$ cat config.mk
export PLATFORM = asap7
export DESIGN_NAME = vga_timing_gen
export DESIGN_NICKNAME = d
export VERILOG_FILES = /design/src/rtl/vga_timing_gen.sv
export SDC_FILE = /design/constraint.sdc
export NUM_CORES = 1
export LEC_CHECK = 0
export CAP_MARGIN = 20
export CORE_MARGIN = 1
export CORE_UTILIZATION = 55
export CORNER = BC
export DETAILED_ROUTE_END_ITERATION = 16
export DONT_BUFFER_PORTS = 1
export PLACE_DENSITY = 0.76
export RECOVER_POWER = 50
export SLEW_MARGIN = 20
export SYNTH_ARGS = -nofsm -noshare
export SYNTH_HDL_FRONTEND = slang
export SYNTH_SLANG_ARGS = --single-unit
$ cat constraint.sdc
# times in ps, capacitances in fF
create_clock -name clk -period 270 [get_ports clk]
set_clock_uncertainty 10 [all_clocks]
set_input_delay 27 -clock clk [delete_from_list [all_inputs] [get_ports clk]]
set_output_delay 27 -clock clk [all_outputs]
set_load 1 [all_outputs]
$ cat src/rtl/vga_timing_gen.sv
// VGA timing generator with double-buffered timing registers.
// Staged values written through cfg_* are swapped into the active set at the next frame end after a commit.
module vga_timing_gen #(
    parameter int W              = 11,
    parameter int D_H_VIEW       = 640,
    parameter int D_H_SYNC_START = 656,
    parameter int D_H_SYNC_END   = 752,
    parameter int D_H_MAX        = 799,
    parameter int D_V_VIEW       = 480,
    parameter int D_V_SYNC_START = 490,
    parameter int D_V_SYNC_END   = 492,
    parameter int D_V_MAX        = 524,
    parameter int D_HPOL         = 0,
    parameter int D_VPOL         = 0
) (
    input  logic         clk,
    input  logic         reset,
    input  logic         cfg_we,
    input  logic [2:0]   cfg_addr,
    input  logic [W-1:0] cfg_wdata,
    input  logic [1:0]   cfg_pol,
    input  logic         cfg_commit,
    output logic [W-1:0] o_hpos,
    output logic [W-1:0] o_vpos,
    output logic         o_hsync,
    output logic         o_vsync,
    output logic         o_hmax,
    output logic         o_vmax,
    output logic         o_visible,
    output logic         o_frame_start,
    output logic         o_cfg_pending,
    output logic [7:0]   o_frame_count
);

    localparam int A_H_VIEW = 0;
    localparam int A_H_SS   = 1;
    localparam int A_H_SE   = 2;
    localparam int A_H_MAX  = 3;
    localparam int A_V_VIEW = 4;
    localparam int A_V_SS   = 5;
    localparam int A_V_SE   = 6;
    localparam int A_V_MAX  = 7;

    localparam logic [W-1:0] DFLT [8] = '{
        W'(D_H_VIEW), W'(D_H_SYNC_START), W'(D_H_SYNC_END), W'(D_H_MAX),
        W'(D_V_VIEW), W'(D_V_SYNC_START), W'(D_V_SYNC_END), W'(D_V_MAX)
    };
    localparam logic [1:0] DFLT_POL = {1'(D_VPOL), 1'(D_HPOL)};

    logic [W-1:0] stg_q [8];
    logic [W-1:0] act_q [8];
    logic [1:0]   stg_pol_q, act_pol_q;
    logic [W-1:0] hpos_q, hpos_d;
    logic [W-1:0] vpos_q, vpos_d;
    logic         pending_q, pending_d;
    logic [7:0]   frame_cnt_q, frame_cnt_d;
    logic [7:0]   stg_we;

    logic hmax, vmax, frame_end, swap;
    logic hs_int, vs_int;

    genvar gi;
    generate
        for (gi = 0; gi < 8; gi++) begin : g_we
            assign stg_we[gi] = cfg_we && (cfg_addr == 3'(gi));
        end
    endgenerate

    assign hmax      = (hpos_q >= act_q[A_H_MAX]);
    assign vmax      = (vpos_q >= act_q[A_V_MAX]);
    assign frame_end = hmax && vmax;
    assign swap      = frame_end && pending_q;

    // An empty window (END <= START) can never satisfy both bounds, so no special case is needed.
    assign hs_int = (hpos_q >= act_q[A_H_SS]) && (hpos_q < act_q[A_H_SE]);
    assign vs_int = (vpos_q >= act_q[A_V_SS]) && (vpos_q < act_q[A_V_SE]);

    always_comb begin
        hpos_d      = hmax ? '0 : hpos_q + W'(1);
        vpos_d      = vpos_q;
        if (hmax) begin
            vpos_d = vmax ? '0 : vpos_q + W'(1);
        end
        pending_d   = pending_q;
        if (swap) begin
            pending_d = 1'b0;
        end
        // A commit landing on the swap edge re-arms for the following frame.
        if (cfg_commit) begin
            pending_d = 1'b1;
        end
        frame_cnt_d = frame_end ? frame_cnt_q + 8'd1 : frame_cnt_q;
    end

    always_ff @(posedge clk) begin
        if (reset) begin
            hpos_q      <= '0;
            vpos_q      <= '0;
            pending_q   <= 1'b0;
            frame_cnt_q <= '0;
            stg_pol_q   <= DFLT_POL;
            act_pol_q   <= DFLT_POL;
            for (int i = 0; i < 8; i++) begin
                stg_q[i] <= DFLT[i];
                act_q[i] <= DFLT[i];
            end
        end else begin
            hpos_q      <= hpos_d;
            vpos_q      <= vpos_d;
            pending_q   <= pending_d;
            frame_cnt_q <= frame_cnt_d;
            if (cfg_commit) begin
                stg_pol_q <= cfg_pol;
            end
            if (swap) begin
                act_pol_q <= stg_pol_q;
            end
            for (int i = 0; i < 8; i++) begin
                if (stg_we[i]) begin
                    stg_q[i] <= cfg_wdata;
                end
                if (swap) begin
                    act_q[i] <= stg_q[i];
                end
            end
        end
    end

    assign o_hpos        = hpos_q;
    assign o_vpos        = vpos_q;
    assign o_hmax        = hmax;
    assign o_vmax        = vmax;
    assign o_visible     = (hpos_q < act_q[A_H_VIEW]) && (vpos_q < act_q[A_V_VIEW]);
    assign o_hsync       = ~(hs_int ^ act_pol_q[0]);
    assign o_vsync       = ~(vs_int ^ act_pol_q[1]);
    assign o_frame_start = (hpos_q == '0) && (vpos_q == '0);
    assign o_cfg_pending = pending_q;
    assign o_frame_count = frame_cnt_q;

endmodule

$ cat asap7_excerpts/config.mk
# From asap7/config.mk (excerpt)
# A value set with ?= is a default, which the design's own settings replace.
export DONT_USE_CELLS          = *x1p*_ASAP7* *xp*_ASAP7*
export DONT_USE_CELLS          += SDF* ICG*
export MIN_ROUTING_LAYER       ?= M2
export MIN_CLK_ROUTING_LAYER   ?= M4
export MAX_ROUTING_LAYER       ?= M7
$ cat asap7_excerpts/tech.lef
# From asap7/lef/asap7_tech_1x_201209.lef (excerpt)
LAYER M2
  TYPE ROUTING ;
  DIRECTION HORIZONTAL ;
  WIDTH 0.018 ;
  PITCH 0.045 0.036 ;
END M2
LAYER M3
  TYPE ROUTING ;
  DIRECTION VERTICAL ;
  PITCH 0.036 ;
  WIDTH 0.018 ;
END M3
LAYER M4
  TYPE ROUTING ;
  DIRECTION HORIZONTAL ;
  PITCH 0.048 ;
  WIDTH 0.024 ;
END M4
LAYER M5
  TYPE ROUTING ;
  DIRECTION VERTICAL ;
  PITCH 0.048 ;
  WIDTH 0.024 ;
END M5
LAYER M6
  TYPE ROUTING ;
  DIRECTION HORIZONTAL ;
  PITCH 0.064 ;
  WIDTH 0.032 ;
END M6
LAYER M7
  TYPE ROUTING ;
  DIRECTION VERTICAL ;
  PITCH 0.064 ;
  WIDTH 0.032 ;
  TYPE ROUTING ;
  DIRECTION VERTICAL ;
END M7
# From asap7/lef/asap7sc7p5t_28_R_1x_220121a.lef (excerpt)
SITE asap7sc7p5t
  CLASS CORE ;
  SIZE 0.054 BY 0.270 ;
END asap7sc7p5t
$ cat asap7_excerpts/setRC.tcl
# From asap7/setRC.tcl (excerpt)
# Resistance in kohm and capacitance in fF, per um of wire. Final timing uses extracted values instead.
set_layer_rc -layer M2 -resistance 4.62311E-02 -capacitance 1.84542E-01
set_layer_rc -layer M3 -resistance 3.63251E-02 -capacitance 1.53955E-01
set_layer_rc -layer M4 -resistance 2.03083E-02 -capacitance 1.89434E-01
set_layer_rc -layer M5 -resistance 1.93005E-02 -capacitance 1.71593E-01
set_layer_rc -layer M6 -resistance 1.18619E-02 -capacitance 1.76146E-01
set_layer_rc -layer M7 -resistance 1.25311E-02 -capacitance 1.47030E-01
set_wire_rc -signal -resistance 3.23151E-02 -capacitance 1.73323E-01
set_wire_rc -clock -resistance 5.13971E-02 -capacitance 1.44549E-01
$ cat asap7_excerpts/cells.lib
/* Excerpt of the cell library that the flow read, with its values unchanged. Cells: for some kinds
   of gate, the type with the most total area after synthesis (run 1). Some cells of the worst setup
   path after layout (run 1) are included. Some of that path's arcs have their delay table, in full.
   Where several tables fit an arc's edges, the slowest sets its delay; tables that set no delay on
   this path are left out. Units and nominal conditions, the same in each file, are given once.
   Everything else is left out. */
/* asap7/lib/NLDM/asap7sc7p5t_AO_RVT_FF_nldm_211120.lib.gz */
library (asap7sc7p5t_AO_RVT_FF_nldm_211120) {
  delay_model : table_lookup;
  capacitive_load_unit (1,ff);
  leakage_power_unit : "1pW";
  time_unit : "1ps";
  voltage_unit : "1V";
  input_threshold_pct_fall : 50;
  input_threshold_pct_rise : 50;
  nom_temperature : 0;
  nom_voltage : 0.77;
  output_threshold_pct_fall : 50;
  output_threshold_pct_rise : 50;
  slew_lower_threshold_pct_fall : 10;
  slew_lower_threshold_pct_rise : 10;
  slew_upper_threshold_pct_fall : 90;
  slew_upper_threshold_pct_rise : 90;
  operating_conditions (PVT_0P77V_0C) {
    process : 1;
    temperature : 0;
    voltage : 0.77;
  }
  cell (AOI22x1_ASAP7_75t_R) {
    area : 0.1458;
    leakage_power () {
      value : 122.703;
    }
    pin (Y) {
      direction : output;
      function : "(!A1 * !B1) + (!A1 * !B2) + (!A2 * !B1) + (!A2 * !B2)";
      max_capacitance : 46.08;
    }
    pin (A1) {
      direction : input;
      capacitance : 1.19891;
    }
    pin (A2) {
      direction : input;
      capacitance : 1.33496;
    }
    pin (B1) {
      direction : input;
      capacitance : 1.10319;
    }
    pin (B2) {
      direction : input;
      capacitance : 1.24856;
    }
  }
}
/* asap7/lib/NLDM/asap7sc7p5t_INVBUF_RVT_FF_nldm_220122.lib.gz */
library (asap7sc7p5t_INVBUF_RVT_FF_nldm_211120) {
  lu_table_template (delay_template_7x7_x1) {
    variable_1 : input_net_transition;
    variable_2 : total_output_net_capacitance;
  }
  cell (BUFx3_ASAP7_75t_R) {
    area : 0.08748;
    pin (Y) {
      direction : output;
      function : "A";
      max_capacitance : 92.16;
      timing () {
        related_pin : "A";
        timing_sense : positive_unate;
        timing_type : combinational;
        cell_fall (delay_template_7x7_x1) {
          index_1 ("5, 10, 20, 40, 80, 160, 320");
          index_2 ("1.44, 2.88, 5.76, 11.52, 23.04, 46.08, 92.16");
          values ( \
            "12.1753, 13.7857, 16.5021, 21.2998, 30.376, 48.2728, 83.9723", \
            "13.7892, 15.4008, 18.1104, 22.91, 31.9999, 49.9048, 85.5989", \
            "16.8735, 18.4813, 21.196, 26.0084, 35.091, 52.977, 88.6855", \
            "21.4569, 23.1935, 26.0286, 30.9357, 40.0614, 57.9568, 93.6266", \
            "27.9178, 29.7985, 32.795, 37.8172, 47.0131, 64.9496, 100.498", \
            "36.7644, 38.8452, 42.1467, 47.4446, 56.6964, 74.5096, 110.114", \
            "49.6091, 51.953, 55.6697, 61.3955, 71.0156, 88.8578, 124.479" \
          );
        }
      }
    }
    pin (A) {
      direction : input;
      capacitance : 0.693513;
    }
  }
  cell (INVx1_ASAP7_75t_R) {
    area : 0.04374;
    leakage_power () {
      value : 32.6162;
    }
    pin (Y) {
      direction : output;
      function : "!A";
      max_capacitance : 46.08;
    }
    pin (A) {
      direction : input;
      capacitance : 0.683716;
    }
  }
}
/* asap7/lib/NLDM/asap7sc7p5t_OA_RVT_FF_nldm_211120.lib.gz */
library (asap7sc7p5t_OA_RVT_FF_nldm_211120) {
  lu_table_template (delay_template_7x7_x1) {
    variable_1 : input_net_transition;
    variable_2 : total_output_net_capacitance;
  }
  cell (OA211x2_ASAP7_75t_R) {
    area : 0.11664;
    pin (Y) {
      direction : output;
      function : "(A1 * B * C) + (A2 * B * C)";
      max_capacitance : 92.16;
      timing () {
        related_pin : "B";
        timing_sense : positive_unate;
        timing_type : combinational;
        when : "(A1 * A2 * C)";
        cell_fall (delay_template_7x7_x1) {
          index_1 ("5, 10, 20, 40, 80, 160, 320");
          index_2 ("1.44, 2.88, 5.76, 11.52, 23.04, 46.08, 92.16");
          values ( \
            "25.5709, 28.4498, 33.0229, 40.6906, 54.6497, 81.6411, 135.344", \
            "27.1545, 30.0301, 34.6137, 42.2793, 56.2518, 83.2508, 136.919", \
            "30.2822, 33.1619, 37.7473, 45.4664, 59.4371, 86.4662, 140.152", \
            "37.2423, 40.0897, 44.6696, 52.339, 66.1468, 93.1346, 146.809", \
            "48.6831, 51.7503, 56.5542, 64.3494, 78.3568, 105.297, 158.872", \
            "65.2794, 68.6959, 73.9071, 82.1731, 96.3258, 123.216, 176.919", \
            "90.0987, 93.9446, 99.7867, 108.586, 123.282, 150.49, 204.032" \
          );
        }
      }
    }
    pin (A1) {
      direction : input;
      capacitance : 0.541166;
    }
    pin (A2) {
      direction : input;
      capacitance : 0.570419;
    }
    pin (B) {
      direction : input;
      capacitance : 0.437017;
    }
    pin (C) {
      direction : input;
      capacitance : 0.447261;
    }
  }
  cell (OAI22x1_ASAP7_75t_R) {
    area : 0.1458;
    leakage_power () {
      value : 120.078;
    }
    pin (Y) {
      direction : output;
      function : "(!A1 * !A2) + (!B1 * !B2)";
      max_capacitance : 46.08;
    }
    pin (A1) {
      direction : input;
      capacitance : 1.19764;
    }
    pin (A2) {
      direction : input;
      capacitance : 1.33519;
    }
    pin (B1) {
      direction : input;
      capacitance : 1.10439;
    }
    pin (B2) {
      direction : input;
      capacitance : 1.24926;
    }
  }
}
/* asap7/lib/NLDM/asap7sc7p5t_SIMPLE_RVT_FF_nldm_211120.lib.gz */
library (asap7sc7p5t_SIMPLE_RVT_FF_nldm_250407) {
  cell (NAND2x1_ASAP7_75t_R) {
    area : 0.08748;
    cell_leakage_power : 73.0228;
    leakage_power () {
      value : 73.0228;
    }
    pin (Y) {
      direction : output;
      function : "(!A) + (!B)";
      max_capacitance : 46.08;
    }
    pin (A) {
      direction : input;
      capacitance : 1.07898;
    }
    pin (B) {
      direction : input;
      capacitance : 1.08055;
    }
  }
}
/* asap7/lib/NLDM/asap7sc7p5t_SEQ_RVT_FF_nldm_220123.lib */
library (asap7sc7p5t_SEQ_RVT_FF_nldm_220123) {
  cell (DFFHQNx1_ASAP7_75t_R) {
    area : 0.2916;
    leakage_power () {
      value : 150.698;
    }
    pin (QN) {
      direction : output;
      function : "IQN";
      max_capacitance : 46.08;
    }
    pin (CLK) {
      direction : input;
      capacitance : 0.52201;
    }
    pin (D) {
      direction : input;
      capacitance : 0.62135;
    }
    ff (IQN,IQNN) {
      clocked_on : "CLK";
      next_state : "!D";
    }
  }
}
* Use of the excerpt's cells after synthesis (run 1)
Instances and area:
- DFFHQNx1 | number 211, area 61.528 um^2
- OAI22x1 | number 57, area 8.311 um^2
- NAND2x1 | number 73, area 6.386 um^2
- AOI22x1 | number 40, area 5.832 um^2
- OA211x2 | number 48, area 5.599 um^2
- INVx1 | number 87, area 3.805 um^2
- BUFx3 | number 9, area 0.787 um^2
- types not in the excerpt (31) | number 405, area 42.909 um^2
- all cells | number 930, area 135.157 um^2

* Worst setup path after layout (run 1), arc by arc
With extracted wires. A load is pins plus wire; the timer also models wire resistance, so a delay can differ from the table's value at that load.
Start of the path: path kind reg-to-output, launch clock arrival 71.6 ps
Arc by arc:
- DFFHQNx1 | arc CLK to QN, edges rise to fall, input wire delay 0.0 ps, slew at the input 11.3 ps, load 2.56 fF, arc delay 42.0 ps, arrival at the output 113.6 ps
- BUFx3 | arc A to Y, edges fall to fall, input wire delay 0.2 ps, slew at the input 23.6 ps, load 1.42 fF, arc delay 17.6 ps, arrival at the output 131.5 ps
- OA211x2 | arc B to Y, edges fall to fall, input wire delay 0.0 ps, slew at the input 6.3 ps, load 1.22 fF, arc delay 25.5 ps, arrival at the output 157.1 ps
- OA31x2 | arc A3 to Y, edges fall to fall, input wire delay 0.1 ps, slew at the input 10.5 ps, load 1.16 fF, arc delay 17.4 ps, arrival at the output 174.6 ps
- MAJx2 | arc C to Y, edges fall to fall, input wire delay 0.1 ps, slew at the input 8.8 ps, load 0.87 fF, arc delay 19.5 ps, arrival at the output 194.2 ps
- MAJx2 | arc A to Y, edges fall to fall, input wire delay 0.1 ps, slew at the input 7.3 ps, load 1.27 fF, arc delay 19.1 ps, arrival at the output 213.3 ps
- MAJx2 | arc A to Y, edges fall to fall, input wire delay 0.2 ps, slew at the input 8.3 ps, load 1.04 fF, arc delay 19.0 ps, arrival at the output 232.5 ps
- AO21x1 | arc A1 to Y, edges fall to fall, input wire delay 0.1 ps, slew at the input 7.7 ps, load 0.57 fF, arc delay 14.6 ps, arrival at the output 247.2 ps
- OA211x2 | arc B to Y, edges fall to fall, input wire delay 0.0 ps, slew at the input 6.3 ps, load 1.83 fF, arc delay 26.6 ps, arrival at the output 273.9 ps
- XOR2x2 | arc B to Y, edges fall to rise, input wire delay 0.4 ps, slew at the input 12.4 ps, load 1.34 fF, arc delay 25.9 ps, arrival at the output 300.2 ps
At the end point: arrival time 300.4 ps, required time 233.0 ps, setup slack -67.4 ps

==> impl_metrics.toml, run 1 <==
[place]
place.gp.congestion = 0.567
portBuffers = 0
place_ws_ps = -7.24
dp_hpwl_mm = 1.98

[power_and_ir_drop]
p_sw_frac = 0.223
p_per_area_nw_per_um2 = 14600
combPwrFrac = 0.069
p_int_mw = 1.80
ir_drop_uv = 8340
leakagePower_nw = 116
pwr-share-seq = 0.527
clkPwrFrac = 0.404
p_switching_mw = 0.516

[route]
wl_m4_microns = 293
drt_wl_total_mm = 2.99
wl_m3_mm = 1.41
vias = 9400
drc = 0
drt_iter0_drc = 157
m2_length_mm = 1.24
wl_per_cell_microns = 2.44
via_per_inst = 7.67
dr.pass1.iters = 4
antenna_left = 0

[floorplanning]
dieWidth_microns = 17.7
core_region_area_sq_um = 240
start_util = 0.563
die_h_microns = 17.7
dieArea_sq_um = 312
io_pins = 57
rows = 57

[clock_network]
max-clock-path-buffers = 3
insertion_delay_ps = 72
h-tree-depth = 1
cts_sinks = 211
ctsRootBufferMaster = "BUFx4"
cts_buffers = 24
cts_tree = "built"
path_clk_slew_ps = 12

[critical_path]
critical_path.endpoint = "o_vsync"
crit_slowest_cell = "DFFHQNx1"
arrival_ps = 300
end_kind = "output pin"
cpLargestDelayFamily = "compound AO/OA/AOI/OAI gates"
worst-path-buf-inv = 1
reg2reg_slack_ps = -22
path_common_cell = "MAJx2"
slowest_delay_ps = 42
worstReg2RegStart = "o_vpos[9]"
worstPathRequired_ps = 233
crit_type = "reg2out"
reg2reg_depth = 11
cp.depth = 9
crit_fanout = 2
cp_cell_sequence = "BUFx3 > OA211x2 > OA31x2 > MAJx2 > MAJx2 > MAJx2 > AO21x1 > OA211x2 > XOR2x2"
cp-start-kind = "register"
cp-startpoint = "o_vpos[0]"
r2r_end = "act_q[0][41]"

[yosys]
synth_fp_nets = 950
ys.flop_type = "DFFHQNx1"
synth_common_cells = "DFFHQNx1 (211), INVx1 (87), NAND2x1 (73)"
synth_area_sq_um = 135
synthArstFlopShare = 0
yosysTopAreaCell = "DFFHQNx1"
ys_types = 38
yosysSeqAreaShare = 0.455
synth_top_area_frac = 0.455
syn_inst = 930
ys_top_cells_by_area = "DFFHQNx1 (46%), OAI22x1 (6.1%), NAND2x1 (4.7%)"
synth.most_common_cell = "DFFHQNx1"
synth.avg_cell_area_sq_um = 0.145
synth_seq_cells = 211
ys_warn_count = 1

[cells_and_area]
num_antenna_cells = 0
fin_nets = 1117
area_growth_pct = 17.6
final_util = 0.662
drive_gt1_frac = 0.420

[flow_run]
cap_violations = 0

[sta]
period_needed_ps = 337
setup_violations = 100
rsz0062_at_grt = "true"
hold_ws_ps = 1.10
fin_tns_setup_ps = -1722
final_max_slew_viol_count = 0
fin_ws_ps = -67.4
relSlewSlack = 0.507
hold_violations = 0
max_freq_mhz = 2960
worst_slew_pin_slew_ps = 158
fin_crit_sh = 1.25

[global_route]
grtUsageTotal = 0.111
grt_pass1_wl_mm = 4.48
gr-total-overflow = 0
grt_pass1_vias = 8146
grt_max_degree = 68

[outcome]
status = "finished with violations"
violations = "negative setup slack"

[worst_hold_path]
hold_class = "in2reg"
-- registers in the layout, summed over array words and instances, names as in the netlist --
name,count
act_q,88
stg_q,88
o_hpos,11
stg_pol_q,2
act_pol_q,2
o_frame_count,8
o_cfg_pending,1
o_vpos,11
-- final cells by class --
| cell class | count | area, sq um |
|---|---|---|
| fill | 1111 | 81.2 |
| tap | 114 | 3.32 |
| inverter | 94 | 4.23 |
| timing repair buffer | 210 | 21.4 |
| multi-input combinational | 556 | 62.7 |
| sequential | 211 | 61.6 |
| clock inverter | 2 | 0.146 |
| clock buffer | 39 | 5.67 |
-- cells by family after synthesis --
kind of cell             Yosys count  share of synthesized area
AO/OA/AOI/OAI                    299                      0.273
XOR/XNOR                          23                     0.0275
adder cells (fa/ha/maj)           26                     0.0252
buffers and inverters            163                     0.0814
flip-flops                       211                      0.455
AND/OR/NAND/NOR                  208                      0.137
-- power groups by stage --
stage	clock, mW	sequential (mW)	combinational (mW)
floorplan	0	1.26	0.101
global placement	0	1.26	0.101
detailed placement	0	1.26	0.102
CTS	0.934	1.22	0.155
global route	0.975	1.22	0.165
finish	0.937	1.22	0.160
-- routing by layer --
metal | track usage | up-vias | part of all wire
M3 | 0.212 | 509 | 0.47
M6 | 0 | 0 | 0
M4 | 0.0252 | 46 | 0.098
M5 | 0.0179 | 0 | 0.016
M7 | 0 | - | 0
M2 | 0.285 | 5248 | 0.42
M1 | - | 3597 | -
-- worst reg2reg max path: stages, from the launching register on --
cell	delay [ps]
DFFHQNx1	43
XNOR2x1	19
OA211x2	21
OA211x2	21
AND4x1	22
AOI21x1	7
OA211x2	30
OR2x2	21
BUFx3	15
OA21x2	29
BUFx6f	29
AOI22x1	13
-- worst min-delay path by stage --
stage | start | to | slack (ps) | cells past startpoint
2_1_floorplan | cfg_wdata[5] | stg_q[0][38] | 23 | 1
3_3_place_gp | reset | o_vpos[1] | 24 | 1
3_5_place_dp | cfg_wdata[10] | stg_q[0][32] | 24 | 1
4_1_cts | cfg_addr[1] | stg_q[1][8] | 0.2 | 3
5_1_grt | cfg_addr[1] | stg_q[1][8] | 0.3 | 3
6_report | cfg_addr[1] | stg_q[1][8] | 1 | 3
-- cells in the final DEF, fill, tap and decap left out, drive strengths merged, types with 7 or more instances in the layout --
cell type and count:
NAND2 73, OR3 37, OAI22 57, MAJ 26, INV 96, XNOR2 20, OAI21 35, AOI22 40
OA211 48, AO221 7, DFFHQN 211, BUF 249, AO21 34, OR2 29, AND3 30, AND2 18
OA21 54, AND4 7
-- stage by stage --
step | instances | instance area, sq um | total power, mW
floorplan | 930 | 136 | 1.36
global placement | 1061 | 140 | 1.36
detailed placement | 1061 | 140 | 1.36
CTS | 1217 | 157 | 2.31
global route | 1226 | 159 | 2.36
finish | 1226 | 159 | 2.32
-- what timing repair did --
action | in CTS | in global routing
gates cloned | 15 | 0
hold buffers | 83 | 2
setup buffers | 17 | 8
endpoints found under the setup margin | 83 | 113
endpoints found under the hold margin | 136 | 11
pin swaps | 58 | 70
resized for setup | 58 | 23
(Power assumes the default switching activity.)
==> inputs of run 2 (changes only) <==
Settings changed: CORE_UTILIZATION 55 to 45, PLACE_DENSITY 0.76 to not set.
Clock period 270 ps to 344 ps, I/O delays scaled along.
==> run 2 against run 1 <==
Net effect:
- routed wire length decreased by 1.9%
- combinational power shrank 32%
- the run now ends clean
- sequential cell count unchanged
- sequential power decreased by 21%
- setup slack gained 68 ps
- final cell count decreased by 7.1%
==> impl_metrics.toml, run 2 (synthesis results as in run 1) <==
[clock_network]
cts_tree = "built"
h-tree-depth = 1
cts_sinks = 211
insertion_delay_ps = 71
cts_buffers = 24
max-clock-path-buffers = 3
path_clk_slew_ps = 12
ctsRootBufferMaster = "BUFx4"

[critical_path]
cp-startpoint = "o_hpos[0]"
path_common_cell = "OA211x2"
reg2reg_depth = 10
cp_cell_sequence = "OA211x2 > AO221x1 > AO221x1 > OA211x2 > AO21x1 > OA211x2 > OR3x1 > XNOR2x2"
arrival_ps = 299
crit_type = "reg2out"
worstReg2RegStart = "o_vpos[8]"
slowest_delay_ps = 46
critical_path.endpoint = "o_hsync"
cp-start-kind = "register"
crit_fanout = 5
end_kind = "output pin"
r2r_end = "act_q[0][38]"
reg2reg_slack_ps = 7
worstPathRequired_ps = 300
crit_slowest_cell = "DFFHQNx1"

[global_route]
gr-total-overflow = 0
grt_max_degree = 66
grtUsageTotal = 0.0941
grt_pass1_vias = 7630
grt_pass1_wl_mm = 4.36

[place]
place.gp.congestion = 0.562
dp_hpwl_mm = 2.01
portBuffers = 0
place_ws_ps = 23.9
place_inst = 1019

[route]
via_per_inst = 7.68
antenna_left = 0
dr.pass1.iters = 4
vias = 8743
drc = 0
wl_per_cell_microns = 2.58
drt_iter0_drc = 246
drt_wl_total_mm = 2.94

[power_and_ir_drop]
ir_drop_uv = 3960
p_per_area_nw_per_um2 = 12100
leakagePower_nw = 95.9

[floorplanning]
dieWidth_microns = 19.3
rows = 63
io_pins = 57
core_region_area_sq_um = 294
die_h_microns = 19.3
start_util = 0.460
dieArea_sq_um = 374

[sta]
relSlewSlack = 0.507
worst_slew_pin_slew_ps = 158
final_max_slew_viol_count = 0
fin_crit_sh = 0.998
max_freq_mhz = 2910
hold_violations = 0
hold_ws_ps = 2.58
setup_violations = 0
fin_ws_ps = 0.530
rsz0062_at_grt = "true"
period_needed_ps = 343

[cells_and_area]
layout.cells.non_filler = 1139
layout_common_cells = "DFFHQNx1 (209), BUFx2 (92), INVx1 (89)"
fin_nets = 1020
num_antenna_cells = 0
fillCellCount = 1458
final_util = 0.498
area_growth_pct = 8.37
layout_commonest_cell = "DFFHQNx1"
multi_input_area_sq_um = 62.6
reg_top3 = "act_q (88), stg_q (88)"
drive_gt1_frac = 0.362
seq_area_sq_um = 61.6

[worst_hold_path]
hold_class = "in2reg"

[outcome]
status = "complete, no violations"

[flow_run]
cap_violations = 0
==> run 2: repair_timing <==
item	4_1_cts	5_1_grt
gates resized for setup	1	4
pin swaps	4	1
hold buffers	73	2
hold endpoints to repair	95	8
setup buffers	3	2
setup endpoints to repair	3	3
==> run 2: area by class of cell <==
class	instances	area share
multi-input cells	556	0.428
flip-flops and latches	211	0.420
repair buffers	113	0.0608
clock buffers	39	0.0376
inverters	94	0.0286
well taps	126	0.0251
==> run 2: stage by stage <==
stage	cell area [sq um]	total power [mW]	TNS [ps]
floorplan	135	1.06	0
global placement	135	1.06	0
detailed placement	135	1.06	0
CTS	146	1.78	-10.4
global route	146	1.82	-31.8
finish	146	1.77	0
==> run 2: metal layers <==
| metal | share of wire | vias to the layer above | GRT usage | wire (microns) |
|---|---|---|---|---|
| M7 | 0 | - | 0 | 0 |
| M5 | 0.019 | 0 | 0.0153 | 57 |
| M4 | 0.077 | 52 | 0.0215 | 227 |
| M3 | 0.44 | 365 | 0.172 | 1300 |
| M1 | - | 3400 | - | - |
| M2 | 0.46 | 4926 | 0.252 | 1360 |
| M6 | 0 | 0 | 0 | 0 |
==> run 2: where the power goes <==
part           total [mW]  switching [mW]  internal [mW]
combinational       0.109          0.0606         0.0484
sequential          0.960          0.0146          0.945
clock               0.704           0.315          0.389
total                1.77           0.390           1.38
==> run 2: critical path: cells and delay by family, from the launching register on <==
kind / cells / cell delay, ps
DFF: 1 / 46
AOI/OAI and AO/OA: 6 / 138
xor gates and xnor gates: 1 / 22
and+or+nand+nor: 1 / 22
==> run 2: how the worst min path moves through the flow <==
| stage | from | to | cells past startpoint |
|---|---|---|---|
| after floorplan | act_q[0][0] | act_q[0][0] | 1 |
| final | reset | act_pol_q[0] | 4 |
| after CTS | cfg_commit | o_cfg_pending | 5 |
| after global routing | reset | act_pol_q[0] | 4 |
| after detailed placement | act_q[0][0] | act_q[0][0] | 1 |
| after global placement | act_q[0][0] | act_q[0][0] | 1 |
==> inputs of run 3 (changes only) <==
Settings changed: RECOVER_POWER 50 to not set.
Clock period 344 ps to 370 ps, I/O delays scaled along.
==> run 3 against run 2 <==
Net effect:
- combinational power down 8%
- critical path depth up 1
- setup slack gained 10 ps
- sequential cell count is the same
- die area did not move
- sequential share of layout area barely moved
- largest power group unchanged
- core utilization about the same
- register-to-register slack better by 25 ps
- first-iteration DRC count shrank 14%
==> impl_metrics.toml, run 3 (synthesis results as in run 1) <==
[place]
place.gp.congestion = 0.584
place_inst = 1008
portBuffers = 0
dp_hpwl_mm = 2.00

[clock_network]
cts_tree = "built"
h-tree-depth = 1
ctsRootBufferMaster = "BUFx4"
post-cts-setup-buffers = 0
cts_sinks = 211
max-clock-path-buffers = 3
insertion_delay_ps = 71
cts_buffers = 25
path_clk_slew_ps = 12

[power_and_ir_drop]
ir_drop_uv = 3970
leakagePower_nw = 95.0
p_int_mw = 1.31
p_per_area_nw_per_um2 = 11500
combPwrFrac = 0.059
clkPwrFrac = 0.410
p_switching_mw = 0.375
total_power_mw = 1.69
p_sw_frac = 0.223
pwr-share-seq = 0.530

[critical_path]
arrival_ps = 312
worstPathRequired_ps = 323
path_common_cell = "MAJx2"
slowest_delay_ps = 42
crit_type = "reg2out"
cp-start-kind = "register"
reg2reg_slack_ps = 32
cpLargestDelayFamily = "compound AO/OA/AOI/OAI gates"
cp_cell_sequence = "BUFx3 > OA211x2 > OA31x2 > MAJx2 > MAJx2 > MAJx2 > AO21x1 > OA211x2 > XOR2x2"
crit_slowest_cell = "DFFHQNx1"
crit_fanout = 9
worst-path-buf-inv = 1
end_kind = "output pin"

[floorplanning]
start_util = 0.460
io_pins = 57
core_region_area_sq_um = 294
rows = 63
dieWidth_microns = 19.3
dieArea_sq_um = 374
die_h_microns = 19.3

[route]
via_per_inst = 7.83
vias = 8820
drc = 0
drt_iter0_drc = 212
wl_per_cell_microns = 2.58
dr.pass1.iters = 7
antenna_left = 0
drt_wl_total_mm = 2.91

[sta]
hold_violations = 0
final_max_slew_viol_count = 0
fin_tns_setup_ps = 0
rsz0062_at_grt = "false"
max_freq_mhz = 2780
relSlewSlack = 0.502
setup_violations = 0
worst_slew_pin_slew_ps = 159
fin_crit_sh = 0.971
period_needed_ps = 359

[cells_and_area]
layout.cells.non_filler = 1127
layout_commonest_cell = "DFFHQNx1"
fillCellCount = 1504
num_antenna_cells = 0
reg_top3 = "act_q (88), stg_q (88)"
layout_common_cells = "DFFHQNx1 (210), INVx1 (86), BUFx2 (82)"
final_util = 0.498
area_growth_pct = 8.27
drive_gt1_frac = 0.357
fin_nets = 1005

[outcome]
status = "complete, no violations"

[global_route]
gr-total-overflow = 0
grt_max_degree = 65
grtUsageTotal = 0.0930
grt_pass1_wl_mm = 4.31
grt_pass1_vias = 7456

[flow_run]
cap_violations = 0

[worst_hold_path]
hold_class = "in2reg"
run 3: cell count changes in the layout (fill, tap and decap cells not counted), sizes merged:
cell and change:
INV +1, BUF -13
run 3: layer usage:
metal / vias up / track usage / wire [microns]
M2: 4977 / 0.257 / 1390
M5: 0 / 0.0165 / 64
M1: 3373 / - / -
M3: 410 / 0.163 / 1230
M7: - / 0 / 0
M6: 0 / 0 / 0
M4: 60 / 0.0209 / 219
run 3: final cells by class:
type	instances	area, sq um	share of cell area
sequential	211	61.5	0.421
multi-input combinational	556	62.6	0.428
clock inverter	1	0.0729	0.000498
inverter	94	4.23	0.0289
timing repair buffer	97	8.28	0.0566
tap	126	3.67	0.0251
clock buffer	42	5.90	0.0404
run 3: repair_timing:
item	CTS	global route
hold buffers	71	3
resized for setup	0	2
endpoints found under the setup margin	0	2
hold endpoints to repair	92	11
run 3: worst reg2reg max path: stages, from the launching register on:
cell and delay, ps:
DFFHQNx1 52, INVx2 27, OA211x2 27, OA211x2 21, AND4x1 24, AOI21x1 7
OA211x2 35, OR2x2 31, OR3x2 30, BUFx6f 24, OAI22x1 36
run 3: worst paths after layout:
check / startpoint / endpoint / depth (start not counted)
worst max-delay path: o_vpos[0] / o_vsync / 9
worst min-delay path: cfg_addr[0] / stg_q[0][15] / 4
worst max register to register: o_vpos[8] / act_q[0][45] / 10
worst min register to register: stg_q[0][10] / act_q[0][10] / 1
run 3: power by group through the flow:
stage | combinational, mW | clock, mW | sequential (mW)
4_1_cts | 0.0973 | 0.698 | 0.894
3_5_place_dp | 0.0673 | 0 | 0.921
5_1_grt | 0.105 | 0.725 | 0.894
6_report | 0.100 | 0.691 | 0.894
2_1_floorplan | 0.0720 | 0 | 0.917
3_3_place_gp | 0.0670 | 0 | 0.922
run 3: stage by stage:
step	setup slack, ps	hold WS, ps	instance area [sq um]
after floorplan	59.1	23.3	135
after global placement	47.4	24.7	134
after detailed placement	43.9	25.4	134
after CTS	3.49	0.214	145
after global routing	1.35	0.875	146
final	10.9	5.01	146
